<file path="src/rtl/cpu_run_controller.sv">
// Run controller for the single-cycle MIPS core: streams a host program into
// instruction memory, pulses the core PC reset, then gates enablePC for run/step.
module cpu_run_controller #(
  parameter int unsigned ADDR_W     = 8,
  parameter logic [31:0] HALT_INSTR = 32'hFFFF_FFFF
) (
  input  logic              clock,
  input  logic              reset,
  input  logic              load_start,
  input  logic              host_valid,
  input  logic [31:0]       host_data,
  input  logic              host_last,
  output logic              host_ready,
  output logic              imem_we,
  output logic [ADDR_W-1:0] imem_addr,
  output logic [31:0]       imem_wdata,
  output logic              cpu_reset,
  output logic              enablePC,
  input  logic              run,
  input  logic              step,
  input  logic              halt_req,
  input  logic              bp_enable,
  input  logic [31:0]       bp_addr,
  input  logic [31:0]       pc,
  input  logic [31:0]       instruction,
  output logic [2:0]        state,
  output logic [1:0]        halt_cause,
  output logic              load_overflow,
  output logic [31:0]       cycle_count
);

  localparam logic [2:0] S_IDLE   = 3'd0;
  localparam logic [2:0] S_LOAD   = 3'd1;
  localparam logic [2:0] S_PCRST  = 3'd2;
  localparam logic [2:0] S_READY  = 3'd3;
  localparam logic [2:0] S_RUN    = 3'd4;
  localparam logic [2:0] S_STEP   = 3'd5;
  localparam logic [2:0] S_HALTED = 3'd6;

  localparam logic [1:0] C_NONE  = 2'd0;
  localparam logic [1:0] C_HOST  = 2'd1;
  localparam logic [1:0] C_BP    = 2'd2;
  localparam logic [1:0] C_INSTR = 2'd3;

  logic [2:0]        state_nxt;
  logic [1:0]        halt_cond;
  logic [ADDR_W-1:0] load_addr;
  logic              bp_skip;
  logic              exec;
  logic              accept;
  logic              resuming;

  // Halt check, highest priority first; only meaningful while executing
  always_comb begin
    halt_cond = C_NONE;
    if (halt_req)
      halt_cond = C_HOST;
    else if (bp_enable && (pc == bp_addr) && !bp_skip)
      halt_cond = C_BP;
    else if (instruction == HALT_INSTR)
      halt_cond = C_INSTR;
  end

  assign exec       = (state == S_RUN) || (state == S_STEP);
  assign enablePC   = exec && (halt_cond == C_NONE);
  assign host_ready = (state == S_LOAD);
  assign accept     = host_ready && host_valid;
  assign cpu_reset  = (state == S_PCRST);
  assign resuming   = (state_nxt == S_RUN) || (state_nxt == S_STEP);

  // Next-state logic
  always_comb begin
    state_nxt = state;
    case (state)
      S_IDLE, S_READY, S_HALTED: begin
        if (load_start)
          state_nxt = S_LOAD;
        else if (run)
          state_nxt = S_RUN;
        else if (step)
          state_nxt = S_STEP;
      end
      S_LOAD:  if (accept && host_last) state_nxt = S_PCRST;
      S_PCRST: state_nxt = S_READY;
      S_RUN:   if (halt_cond != C_NONE) state_nxt = S_HALTED;
      S_STEP:  state_nxt = (halt_cond != C_NONE) ? S_HALTED : S_READY;
      default: state_nxt = S_IDLE;
    endcase
  end

  always_ff @(posedge clock or posedge reset) begin
    if (reset) begin
      state         <= S_IDLE;
      imem_we       <= 1'b0;
      imem_addr     <= '0;
      imem_wdata    <= '0;
      load_addr     <= '0;
      load_overflow <= 1'b0;
      halt_cause    <= C_NONE;
      bp_skip       <= 1'b0;
      cycle_count   <= '0;
    end else begin
      state   <= state_nxt;
      imem_we <= accept;

      // Write port lags acceptance by one cycle; address wraps and flags it
      if (accept) begin
        imem_addr  <= load_addr;
        imem_wdata <= host_data;
        load_addr  <= load_addr + ADDR_W'(1);
        if (&load_addr)
          load_overflow <= 1'b1;
      end
      if ((state_nxt == S_LOAD) && (state != S_LOAD)) begin
        load_addr     <= '0;
        load_overflow <= 1'b0;
      end

      if (exec && (halt_cond != C_NONE))
        halt_cause <= halt_cond;
      else if (((state == S_HALTED) && (state_nxt != S_HALTED)) || (state == S_PCRST))
        halt_cause <= C_NONE;

      // Resuming from a breakpoint must not re-trigger on the same pc
      if ((state == S_HALTED) && (halt_cause == C_BP) && resuming)
        bp_skip <= 1'b1;
      else if (exec)
        bp_skip <= 1'b0;

      if (state == S_PCRST)
        cycle_count <= '0;
      else if (enablePC && (cycle_count != 32'hFFFF_FFFF))
        cycle_count <= cycle_count + 32'd1;
    end
  end

endmodule

</file>
<file path="config.mk">
export PLATFORM = ihp-sg13g2
export DESIGN_NAME = cpu_run_controller
export DESIGN_NICKNAME = d
export VERILOG_FILES = /design/src/rtl/cpu_run_controller.sv
export SDC_FILE = /design/constraint.sdc
export NUM_CORES = 1
export LEC_CHECK = 0
export ABC_AREA = 1
export BUFFER_PORTS_ARGS = -buffer_cell sg13g2_buf_4
export CORE_ASPECT_RATIO = 0.6
export CORE_MARGIN = 20
export CORE_UTILIZATION = 35
export CTS_BUF_LIST = sg13g2_buf_16
export CTS_CLUSTER_DIAMETER = 60
export DETAILED_ROUTE_END_ITERATION = 8
export GPL_ROUTABILITY_DRIVEN = 0
export PLACE_DENSITY = 0.59
export RECOVER_POWER = 50
export SETUP_SLACK_MARGIN = 0.5
export SLEW_MARGIN = 20
export SYNTH_ARGS = -nofsm -noshare
export SYNTH_HDL_FRONTEND = slang
export SYNTH_SLANG_ARGS = --single-unit
</file>
<file path="constraint.sdc">
create_clock -name clock -period 3.2 [get_ports clock]
set_input_delay 0.32 -clock clock [delete_from_list [all_inputs] [get_ports clock]]
set_output_delay 0.32 -clock clock [all_outputs]
set_load 0.01 [all_outputs]
</file>
# Yosys cells after proc, flatten, opt, wreduce, memory -nomap -nowiden
# Cells that the tools add are included.
# totals
regBits	88
latch_bits	0
ramBits	0
mem_bits_ro	0
elab_cells	73
memories	0
# classes
addsub	2
mul	0
n_div	0
order_cmp	0
n_eq_ne	15
shift	0
muxes	21
n_bitwise	0
reduce_logical	26
# op_table
op	count
two-way mux 32 bit	2
adder 32 x 1 -> 32 bit (second input constant)	1
equality test 32 bit	1
equality test 32 bit (second input constant)	1
inequality test 32 bit (second input constant)	1
two-way mux 3 bit	6
two-way mux 8 bit	2
equality test 3 bit (second input constant)	5
one-hot mux 3 bit (5 select lines)	1
nonzero test 2 bit	6
logical AND 1 bit	11
two-way mux 2 bit	5
adder 8 x 1 -> 8 bit (second input constant)	1
AND reduction 8 bit	1
equality test 3 x 1 -> 1 bit (second input constant)	2
equality test 3 x 2 -> 1 bit (second input constant)	2
two-way mux 1 bit	5
zero test 3 bit	1
logical OR 1 bit	3
inequality test 3 x 1 -> 1 bit (second input constant)	1
inequality test 3 bit (second input constant)	1
OR reduction 3 bit	1
equality test 2 bit (second input constant)	1
zero test 2 bit	1
other kinds (2)	2

# Depth between registers and ports, before layout
# Gate-level depths: netlist of run 1.
# logic_depth
depth_word	13
depth_mapped	19

# Worst setup path after synthesis of run 1
# Ideal clock, no wire load.
# synth_timing
path_kind	reg-to-reg
start	reg cycle_count[1]
end	reg cycle_count[11]
arrival_ns	2.789
setup_slack_ns	0.291
stages_incl_launch_ff	20
path_cell_list	dfrbpq_1 -> nand2_2 -> nor3_2 -> nand4_1 -> nor3_2 -> nand4_1 -> nor3_2 -> nand4_1 -> nor3_2 -> nand4_1 -> nor3_2 -> nand4_1 -> nor3_2 -> nand4_1 -> buf_4 -> nand2_2 -> buf_8 -> buf_16 -> nand3_1 -> nand2_1
# synth_between
elab_chain_len	3
elab_cells_between_ends	6
# synth_lines
element	line	source
start, declared	29	output logic [31:0] cycle_count
start signal, assigned	133	cycle_count <= cycle_count + 32'd1;
adder 32 x 1 -> 32 bit / inequality test 32 bit (equally long branches)	133, 132	
two-way mux 32 bit / logical AND 1 bit (equally long branches)	132	else if (enablePC && (cycle_count != 32'hFFFF_FFFF))
two-way mux 32 bit / nonzero test 2 bit (equally long branches)	-	
# Parallel ways exist; a longest one is shown, timed or not. The select of a mux whose other input is x is not followed.
# A chain may end at the register's enable or synchronous reset.

# Worst setup path after layout of run 1
# layout_timing
start	reg cycle_count[2]
end	reg cycle_count[6]
# Same word-level chain as after synthesis.

==> summary.log, run 1 <==
qor: die.top_level_ports 219
qor: power_and_ir_drop.ir_worst_vdd 4250 uV
qor: sta.post-route-worst-setup-slack -312 ps
qor: global_route.grt_pass1_vias 5713
qor: clock_tree.cts_inserted_buffers 17
qor: global_route.grt_antenna_before_repair 0
qor: run_status.violations fanout limit, setup timing
qor: logic_synthesis.mappedNetlistNets 659
qor: sta.fanout_violations 1
qor: clock_tree.path_clk_slew 30 ps
qor: drt.postRouteAntennaNets 0
qor: placed_design.place.detailed.instances 767
qor: sta.post-route-period-util 110%
qor: die.die_footprint 38500 um^2
qor: setup_path.timing.critical_path.slowest_cell_delay 200 ps
qor: sta.slew-limit-headroom 87.0%
qor: placed_design.post-dp-hpwl 19.3 mm
qor: die.die_width 240 um
qor: logic_synthesis.synthFlopType dfrbpq_1
qor: min_path.holdCritPathClass reg2reg
qor: drt.drt-metal2-wl 14.9 mm
qor: clock_tree.root_buffer buf_16
qor: job.max-cap-violations 0
qor: sta.layout_min_cycle_time 3510 ps
qor: cells_and_area.sequential_cell_area 4320 um^2
qor: die.die_y 160 um
qor: die.design.core.area 23500 um^2
qor: cells_and_area.multiInputGateArea 3600 um^2
qor: die.tapcells_inserted 0
qor: cells_and_area.layout.filler_cells 1187
qor: setup_path.critPathMaxFanout 3
qor: logic_synthesis.yosys_register_bits 88
qor: power_and_ir_drop.power.density_cell_area 294 nW/um^2
qor: die.std_cell_rows 31
qor: clock_tree.clock_latency_reported_for_the_late_side_of_the_worst_skew_pair 220 ps
qor: setup_path.cpMaxStageDelayCell dfrbpq_2
qor: cells_and_area.layout-drive-gt1-share 26.9%
qor: clock_tree.cts_max_path_buffers 2
qor: global_route.grt_use_total 9.40%
qor: logic_synthesis.netlist_area 8430 um^2
qor: sta.grt_setup_unrepaired true
qor: setup_path.worst_ep_required_time 3300 ps
qor: cells_and_area.utilization_after_layout 61.0%
qor: drt.metal4_routed_wirelength 2.47 mm
qor: die.start_util 35.9%
qor: drt.detail_route.first_pass.iterations 4
qor: logic_synthesis.synth_cells 522
qor: clock_tree.cts_tree done
qor: placed_design.placement.setup.worst_slack 33.1 ps
qor: logic_synthesis.post-synth-top-area-fraction 51.1%
qor: logic_synthesis.syn_avg_cell_area 16.1 um^2
qor: sta.finalHoldViolations 0
qor: power_and_ir_drop.power.leakage 697 nW
qor: setup_path.timing.critical_path.to_type register
qor: logic_synthesis.yosysUniqueCellTypes 27
qor: cells_and_area.layout.cells.non_filler 1008
qor: power_and_ir_drop.power.total 0.00421 W
qor: cells_and_area.antenna_cells 0
qor: cells_and_area.most_frequent_standard_cell_in_the_layout_excluding_fill_and_tap_cells buf_1
qor: global_route.grt-ovfl-total 0
qor: drt.detail_route.wl_per_cell 29.1 um
qor: sta.final-max-slew-violation-count 0
qor: setup_path.worst-endpoint-arrival 3610 ps
qor: drt.drt-total-wl 29.3 mm
qor: logic_synthesis.synth_sequential_area_ratio 51.1%
qor: cells_and_area.layout_common_cells 231 x buf_1, 152 x buf_4, 84 x dfrbpq_1, 73 x inv_1, 67 x nand2_1
qor: drt.dr_wl_metal3 11.9 mm
qor: global_route.grt_first_pass_wirelength 41.0 mm
qor: logic_synthesis.ys_warn_count 1
qor: sta.final-setup-viol-count 14
qor: clock_tree.cts.sinks 88
qor: drt.drc_errors 0
qor: logic_synthesis.synth.largest_area_cell dfrbpq_1
qor: global_route.grt_start_max_net_pins 17
qor: placed_design.io_buffer_count 218
qor: drt.first_iter_violations 329
qor: cells_and_area.design.final.nets 1139
qor: setup_path.critPathKind reg2reg
qor: drt.detail_route.vias_per_cell 5.65
qor: run_status.outcome finished with violations
qor: clock_tree.cts_htree_levels 4
qor: drt.dr_total_vias 5692
qor: setup_path.startpoint_type register
qor: logic_synthesis.post_synth_main_area_contributors dfrbpq_1 51%, mux2_1 7.5%, nand2_1 6.7%
qor: sta.finClkSkew 14.9 ps
qor: sta.tns -2280 ps
qor: setup_path.worst_path_most_repeated_cell buf_1
qor: sta.worstMarginPinSlew 327 ps
qor: cells_and_area.syn2layout_area_growth 69.8%
qor: sta.max_freq 285 MHz
qor: clock_tree.post_cts_hold_buffer_count 0
==> cell type report <==
class,instances,area share [%]
Sequential cell,88,30.2
Clock inverter,8,0.304
Multi-Input combinational cell,349,25.2
Inverter,69,2.70
Clock buffer,17,5.39
Timing Repair Buffer,477,36.3
==> registers in the layout, summed over array words and instances (netlist names) <==
register,cells
state,3
load_overflow,1
imem_wdata,32
imem_addr,8
bp_skip,1
load_addr,8
cycle_count,32
halt_cause,2
imem_we,1
==> metrics by stage <==
step | area (um^2) | hold WS [ps]
after floorplan | 8430 | 279
after global placement | 11700 | 288
after detailed placement | 11700 | 289
after CTS | 13800 | 274
after global routing | 14300 | 269
final | 14300 | 288
==> worst paths after layout <==
kind	cells past startpoint	slack [ps]	startpoint	end
max	41	-310	cycle_count[2]	cycle_count[6]
max reg2reg	41	-310	cycle_count[2]	cycle_count[6]
min reg2reg	2	290	imem_addr[5]	imem_addr[5]
min in group asynchronous	3	690	reset	imem_wdata[27]
min	2	290	imem_addr[5]	imem_addr[5]
max in group asynchronous	5	1900	reset	cycle_count[19]
==> synth_stat cells, types with 2 or more instances <==
cell and n:
nand2_1 78, nand3b_1 3, nor4_1 13, buf_2 2
a21o_1 5, inv_1 68, nand3_1 34, mux2_1 35
xor2_1 8, buf_1 9, nand4_1 33, o21ai_1 16
a22oi_1 3, buf_16 2, nor3_1 13, buf_4 2
a21oi_1 13, dfrbpq_1 88, nand2_2 2, nor3_2 6
xnor2_1 8, nand2b_1 18, nor2_1 46, nor2b_1 14
==> what timing repair did <==
| action | in CTS | in global routing |
|---|---|---|
| resized for setup | 21 | 92 |
| setup buffers | 166 | 50 |
| setup endpoints to repair | 32 | 32 |
| pin swaps | 28 | 21 |
==> logic make-up after synthesis <==
group / count (synthesis) / share of synthesized area [%]
AO/OA/AOI/OAI: 37 / 4.26
XOR/XNOR: 16 / 2.76
buffers and inverters: 85 / 7.21
flip-flops: 88 / 51.1
multiplexers: 35 / 7.53
AND/OR/NAND/NOR: 261 / 27.1
==> routing by layer <==
metal	global-route usage [%]	part of all wire [%]	up-vias
Metal2	22.9	51	2611
Metal4	1.45	8.4	6
Metal3	14.4	41	298
Metal1	-	-	2777
Metal5	0	0.11	-
==> power breakdown <==
part / total, W / internal [W] / switching, W
logic: 0.00111 / 0.000602 / 0.000508
clock network: 0.00114 / 0.000773 / 0.000365
registers: 0.00196 / 0.00187 / 0.0000889
==> critical path: cells and delay by family, from the launching register on <==
kind,cells,cell delay (ps)
flip-flops,1,200
buffers and inverters,36,2640
AND/OR/NAND/NOR,5,550
Power figures use the tool's default switching activity.
==> run 2, diff against run 1 <==
- CORE_UTILIZATION: 35 -> 45
- PLACE_DENSITY: 0.59 -> 0.74
==> summary.log, run 2 (synthesis gave the netlist of run 1 again) <==
qor: setup_path.critPathKind reg2reg
qor: global_route.grt_first_pass_wirelength 38.7 mm
qor: drt.dr_wl_metal3 11.1 mm
qor: cells_and_area.most_frequent_standard_cell_in_the_layout_excluding_fill_and_tap_cells buf_1
qor: power_and_ir_drop.share_comb_of_total_power 24.4%
qor: cells_and_area.layout-drive-gt1-share 25.9%
qor: sta.post-route-period-util 102%
qor: setup_path.worst-endpoint-arrival 3340 ps
qor: clock_tree.cts_inserted_buffers 17
qor: global_route.grt_use_total 10.8%
qor: die.die_width 217 um
qor: power_and_ir_drop.seqPwrFrac 48.1%
qor: setup_path.worst_ep_required_time 3290 ps
qor: die.die_y 146 um
qor: sta.final-max-slew-violation-count 0
qor: min_path.holdCritPathClass reg2reg
qor: sta.tns -107 ps
qor: sta.layout_min_cycle_time 3250 ps
qor: cells_and_area.antenna_cells 0
qor: cells_and_area.layout_common_cells 167 x buf_1, 151 x buf_4, 84 x dfrbpq_1, 75 x nand2_1, 73 x inv_1
qor: drt.detail_route.vias_per_cell 5.65
qor: die.tapcells_inserted 0
qor: die.design.core.area 18000 um^2
qor: power_and_ir_drop.power_switching 0.000914 W
qor: drt.drc_errors 0
qor: setup_path.critPathMaxFanout 3
qor: placed_design.io_buffer_count 218
qor: drt.drt-metal2-wl 13.2 mm
qor: die.start_util 46.9%
qor: sta.final-setup-viol-count 4
qor: sta.post-route-worst-setup-slack -49.5 ps
qor: clock_tree.post_cts_hold_buffer_count 0
qor: global_route.grt_start_max_net_pins 17
qor: clock_tree.cts_htree_levels 4
qor: setup_path.worst_path_most_repeated_cell buf_1
qor: clock_tree.cts_tree done
qor: drt.postRouteAntennaNets 0
qor: drt.first_iter_violations 235
qor: clock_tree.root_buffer buf_16
qor: sta.worstMarginPinSlew 303 ps
qor: die.std_cell_rows 27
qor: placed_design.place.detailed.instances 762
qor: clock_tree.clock_latency_reported_for_the_late_side_of_the_worst_skew_pair 220 ps
qor: drt.drt-total-wl 26.1 mm
qor: power_and_ir_drop.power.share.switching 22.4%
qor: sta.grt_setup_unrepaired true
qor: clock_tree.cts.sinks 88
qor: power_and_ir_drop.internal_power_contribution 0.00316 W
qor: sta.fanout_violations 1
qor: power_and_ir_drop.p_clk_share 27.4%
qor: setup_path.cpMaxStageDelayCell dfrbpq_2
qor: die.top_level_ports 219
qor: drt.detail_route.first_pass.iterations 5
qor: sta.finClkSkew 7.42 ps
qor: placed_design.post-dp-hpwl 19.1 mm
qor: setup_path.startpoint_type register
qor: power_and_ir_drop.ir_worst_vdd 6510 uV
qor: power_and_ir_drop.power.leakage 410 nW
qor: sta.max_freq 308 MHz
qor: run_status.violations fanout limit, setup timing
qor: job.max-cap-violations 0
qor: cells_and_area.design.final.nets 1045
qor: sta.finalHoldViolations 0
qor: drt.dr_total_vias 5165
qor: run_status.outcome finished with violations
qor: global_route.grt_pass1_vias 5381
qor: setup_path.timing.critical_path.to_type register
qor: power_and_ir_drop.power.density_cell_area 305 nW/um^2
qor: die.die_footprint 31600 um^2
qor: clock_tree.cts_max_path_buffers 2
qor: global_route.grt-ovfl-total 0
qor: power_and_ir_drop.power.total 0.00408 W
qor: drt.dr.max_layer_used Metal5
qor: drt.detail_route.wl_per_cell 28.5 um
qor: setup_path.timing.critical_path.slowest_cell_delay 200 ps
qor: drt.metal4_routed_wirelength 1.68 mm
qor: clock_tree.path_clk_slew 30 ps
qor: global_route.grt_antenna_before_repair 0
qor: sta.slew-limit-headroom 87.9%
qor: cells_and_area.syn2layout_area_growth 58.4%
qor: cells_and_area.layout.cells.non_filler 914
qor: cells_and_area.largestRegisters cycle_count (32), imem_wdata (32)
run 2: cell types whose count changed in the layout (fill, tap and decap cells not counted), sizes merged:
cell	delta
dlygate4sd2	-9
buf	-85
run 2: cell type report:
cell class,count,area (um^2)
sequential,88,4320
clock buffer,17,771
clock inverter,8,43.5
inverter,69,386
multi-input combinational,349,3550
timing repair buffer,383,4290
fill,770,4620
run 2: repair_timing:
action,CTS,global route
pin swaps,19,19
setup endpoints to repair,32,32
resized for setup,24,45
setup buffers,115,12
gates cloned,0,0
run 2: layer usage:
metal   global-route usage [%]  vias to the layer above
Metal1                       -                     2589
Metal2                    26.7                     2356
Metal5                       0                        -
Metal4                   0.591                        2
Metal3                    17.0                      218
run 2: critical path, delay by kind of cell (launching register included):
| family | cells | cell delay [ps] |
|---|---|---|
| buf+inv | 31 | 2190 |
| flops | 1 | 200 |
| simple gates | 7 | 730 |
run 2: metrics by stage:
step | setup slack, ps | cell area, um^2 | hold slack [ps] | utilization, %
floorplan | 291 | 8430 | 279 | -
global placement | 88.1 | 11600 | 289 | 64.8
detailed placement | -310 | 11600 | 291 | 64.8
CTS | 421 | 13400 | 277 | 74.5
global route | -186 | 13400 | 274 | 74.3
finish | -49.5 | 13400 | 295 | 74.3
run 2: path summary, 6_finish.rpt:
check,startpoint,endpoint,slack [ps],cells past startpoint
worst max-delay path,cycle_count[3],cycle_count[11],-50,38
min in group asynchronous,reset,imem_wdata[6],530,2
worst min register to register,load_overflow,load_overflow,300,2
max in group asynchronous,reset,cycle_count[23],1670,6
worst max register to register,cycle_count[3],cycle_count[11],-50,38
worst min-delay path,load_overflow,load_overflow,300,2
run 2: power groups by stage:
stage          sequential [W]  combinational (W)  clock [W]
3_3_place_gp          0.00198           0.000993          0
2_1_floorplan         0.00202           0.000443          0
4_1_cts               0.00198            0.00108    0.00113
5_1_grt               0.00199            0.00109    0.00117
6_report              0.00196           0.000996    0.00112
3_5_place_dp          0.00199            0.00101          0
==> run 3, diff against run 2 <==
--- a/config.mk
+++ b/config.mk
@@ -15,5 +15,5 @@
 export DETAILED_ROUTE_END_ITERATION = 8
 export GPL_ROUTABILITY_DRIVEN = 0
-export PLACE_DENSITY = 0.74
+export PLACE_DENSITY = 0.76
 export RECOVER_POWER = 50
 export SETUP_SLACK_MARGIN = 0.5
==> constraint.sdc (replaced) <==
create_clock -name clock -period 3.45 [get_ports clock]
set_input_delay 0.345 -clock clock [delete_from_list [all_inputs] [get_ports clock]]
set_output_delay 0.345 -clock clock [all_outputs]
set_load 0.02 [all_outputs]
==> summary.log, run 3 (synthesis gave the netlist of run 1 again) <==
qor: sta.fanout_violations 1
qor: power_and_ir_drop.power.density_cell_area 309 nW/um^2
qor: setup_path.critPathMaxFanout 8
qor: cells_and_area.largestRegisters cycle_count (32), imem_wdata (32)
qor: setup_path.worst_ep_required_time 3550 ps
qor: min_path.hold_start bp_skip
qor: sta.finClkSkew 4.84 ps
qor: sta.final-max-slew-violation-count 0
qor: power_and_ir_drop.power.total 0.00375 W
qor: global_route.grt_antenna_before_repair 0
qor: placed_design.post_dp_cell_area 11700 um^2
qor: global_route.grt_first_pass_wirelength 34.7 mm
qor: min_path.min_path_cells 2
qor: sta.finalHoldViolations 0
qor: sta.slew-limit-headroom 82.3%
qor: placed_design.io_buffer_count 218
qor: power_and_ir_drop.power.leakage 467 nW
qor: setup_path.startpoint_type register
qor: placed_design.post-dp-hpwl 19.0 mm
qor: clock_tree.cts_htree_levels 4
qor: clock_tree.clock_latency_reported_for_the_late_side_of_the_worst_skew_pair 210 ps
qor: die.tapcells_inserted 0
qor: cells_and_area.most_frequent_standard_cell_in_the_layout_excluding_fill_and_tap_cells buf_4
qor: drt.detail_route.wl_per_cell 28.1 um
qor: clock_tree.post_cts_hold_buffer_count 0
qor: sta.grt_setup_unrepaired false
qor: die.die_y 146 um
qor: drt.first_iter_violations 182
qor: cells_and_area.antenna_cells 0
qor: global_route.grt_pass1_vias 4863
qor: clock_tree.cts.sinks 88
qor: global_route.grt-ovfl-total 0
qor: setup_path.critical_path.reg2reg.startpoint cycle_count[0]
qor: run_status.violations fanout limit
qor: cells_and_area.syn2layout_area_growth 43.9%
qor: clock_tree.root_buffer buf_16
qor: setup_path.timing.critical_path.to_type register
qor: drt.postRouteAntennaNets 0
qor: clock_tree.path_clk_slew 20 ps
qor: power_and_ir_drop.ir_worst_vdd 5540 uV
qor: clock_tree.cts_tree done
qor: drt.detail_route.vias_per_cell 5.69
qor: cells_and_area.layout_common_cells 150 x buf_4, 124 x buf_1, 86 x dfrbpq_1, 78 x nand2_1, 76 x inv_1
qor: drt.drc_errors 0
qor: global_route.grt_start_max_net_pins 17
qor: cells_and_area.utilization_after_layout 67.5%
qor: cells_and_area.finish.instance_area 12100 um^2
qor: die.start_util 46.9%
qor: cells_and_area.layout-drive-gt1-share 22.3%
qor: die.die_width 217 um
qor: cells_and_area.layout.cells.non_filler 808
qor: cells_and_area.design.final.nets 939
qor: setup_path.worst-endpoint-arrival 2940 ps
qor: sta.max_freq 351 MHz
qor: sta.worstMarginPinSlew 443 ps
qor: sta.layout_min_cycle_time 2850 ps
qor: die.design.core.area 18000 um^2
qor: sta.post-route-period-util 82.6%
qor: sta.tns 0 ps
qor: drt.dr_total_vias 4597
qor: die.die_footprint 31600 um^2
qor: drt.detail_route.first_pass.iterations 5
qor: clock_tree.cts_max_path_buffers 2
qor: setup_path.critPathKind reg2reg
qor: clock_tree.cts_inserted_buffers 17
qor: global_route.grt_use_total 9.59%
qor: setup_path.rr_worst_depth 19
qor: job.max-cap-violations 0
qor: die.std_cell_rows 27
qor: placed_design.place.detailed.instances 763
qor: sta.final-setup-viol-count 0
qor: min_path.holdCritPathClass reg2reg
qor: run_status.outcome finished with violations
qor: drt.drt-total-wl 22.7 mm
qor: setup_path.crit_path_start cycle_count[0]
qor: die.top_level_ports 219
-- run 3: cell types whose count changed in the layout (fill, tap and decap cells not counted), sizes merged --
| cell | delta |
|---|---|
| buf | -86 |
| dlygate4sd2 | -20 |
-- run 3: where the power goes --
part | internal, W | switching, W
Combinational | 0.000393 | 0.000497
Sequential | 0.00173 | 0.0000912
Clock | 0.000717 | 0.000320
-- run 3: critical path, cell delays in order, from the launching register on --
cell and delay, ps:
dfrbpq_2 200, nand2_2 90, nor3_2 140, nand4_1 190
nor3_2 170, nand4_1 170, nor3_2 110, nand4_1 190
nor3_2 130, nand4_1 190, nor3_2 130, nand4_1 170
nor3_2 170, nand4_1 140, buf_1 110, nand2_2 50
buf_4 130, buf_4 120, nand3_1 80, nand2_1 50
-- run 3: worst paths after layout --
kind	to	slack (ps)
worst max-delay path	cycle_count[19]	600
max in group asynchronous	cycle_count[21]	2000
min in group asynchronous	cycle_count[13]	670
worst min-delay path	bp_skip	300
worst max register to register	cycle_count[19]	600
worst min register to register	bp_skip	300
-- run 3: repair_timing --
item | in CTS | in global routing
setup buffers | 6 | 14
gates resized for setup | 1 | 9
endpoints found under the setup margin | 31 | 31
endpoints found under the hold margin | 0 | 0
pin swaps | 5 | 9
-- run 3: cell type report --
class                      instances  area (um^2)
clock buffer                      17          771
clock inverter                     8         43.5
fill                             857         5850
inverter                          69          381
multi-input combinational        349         3510
sequential                        88         4310
timing repair buffer             277         3110
-- run 3: metrics by stage --
step / hold slack (ps) / setup slack (ps)
after floorplan: 279 / 498
after global placement: 286 / 278
after detailed placement: 285 / 17.7
after CTS: 300 / 510
after global routing: 299 / 307
final: 302 / 600
-- run 3: metal layers --
layer | part of all wire, % | wire length, um | track usage (%) | vias to the layer above
Metal1 | - | - | - | 2386
Metal2 | 51 | 11600 | 22.8 | 2096
Metal3 | 47 | 10600 | 16.3 | 113
Metal4 | 2.1 | 482 | 0.0141 | 2
Metal5 | 0.18 | 40 | 0 | -
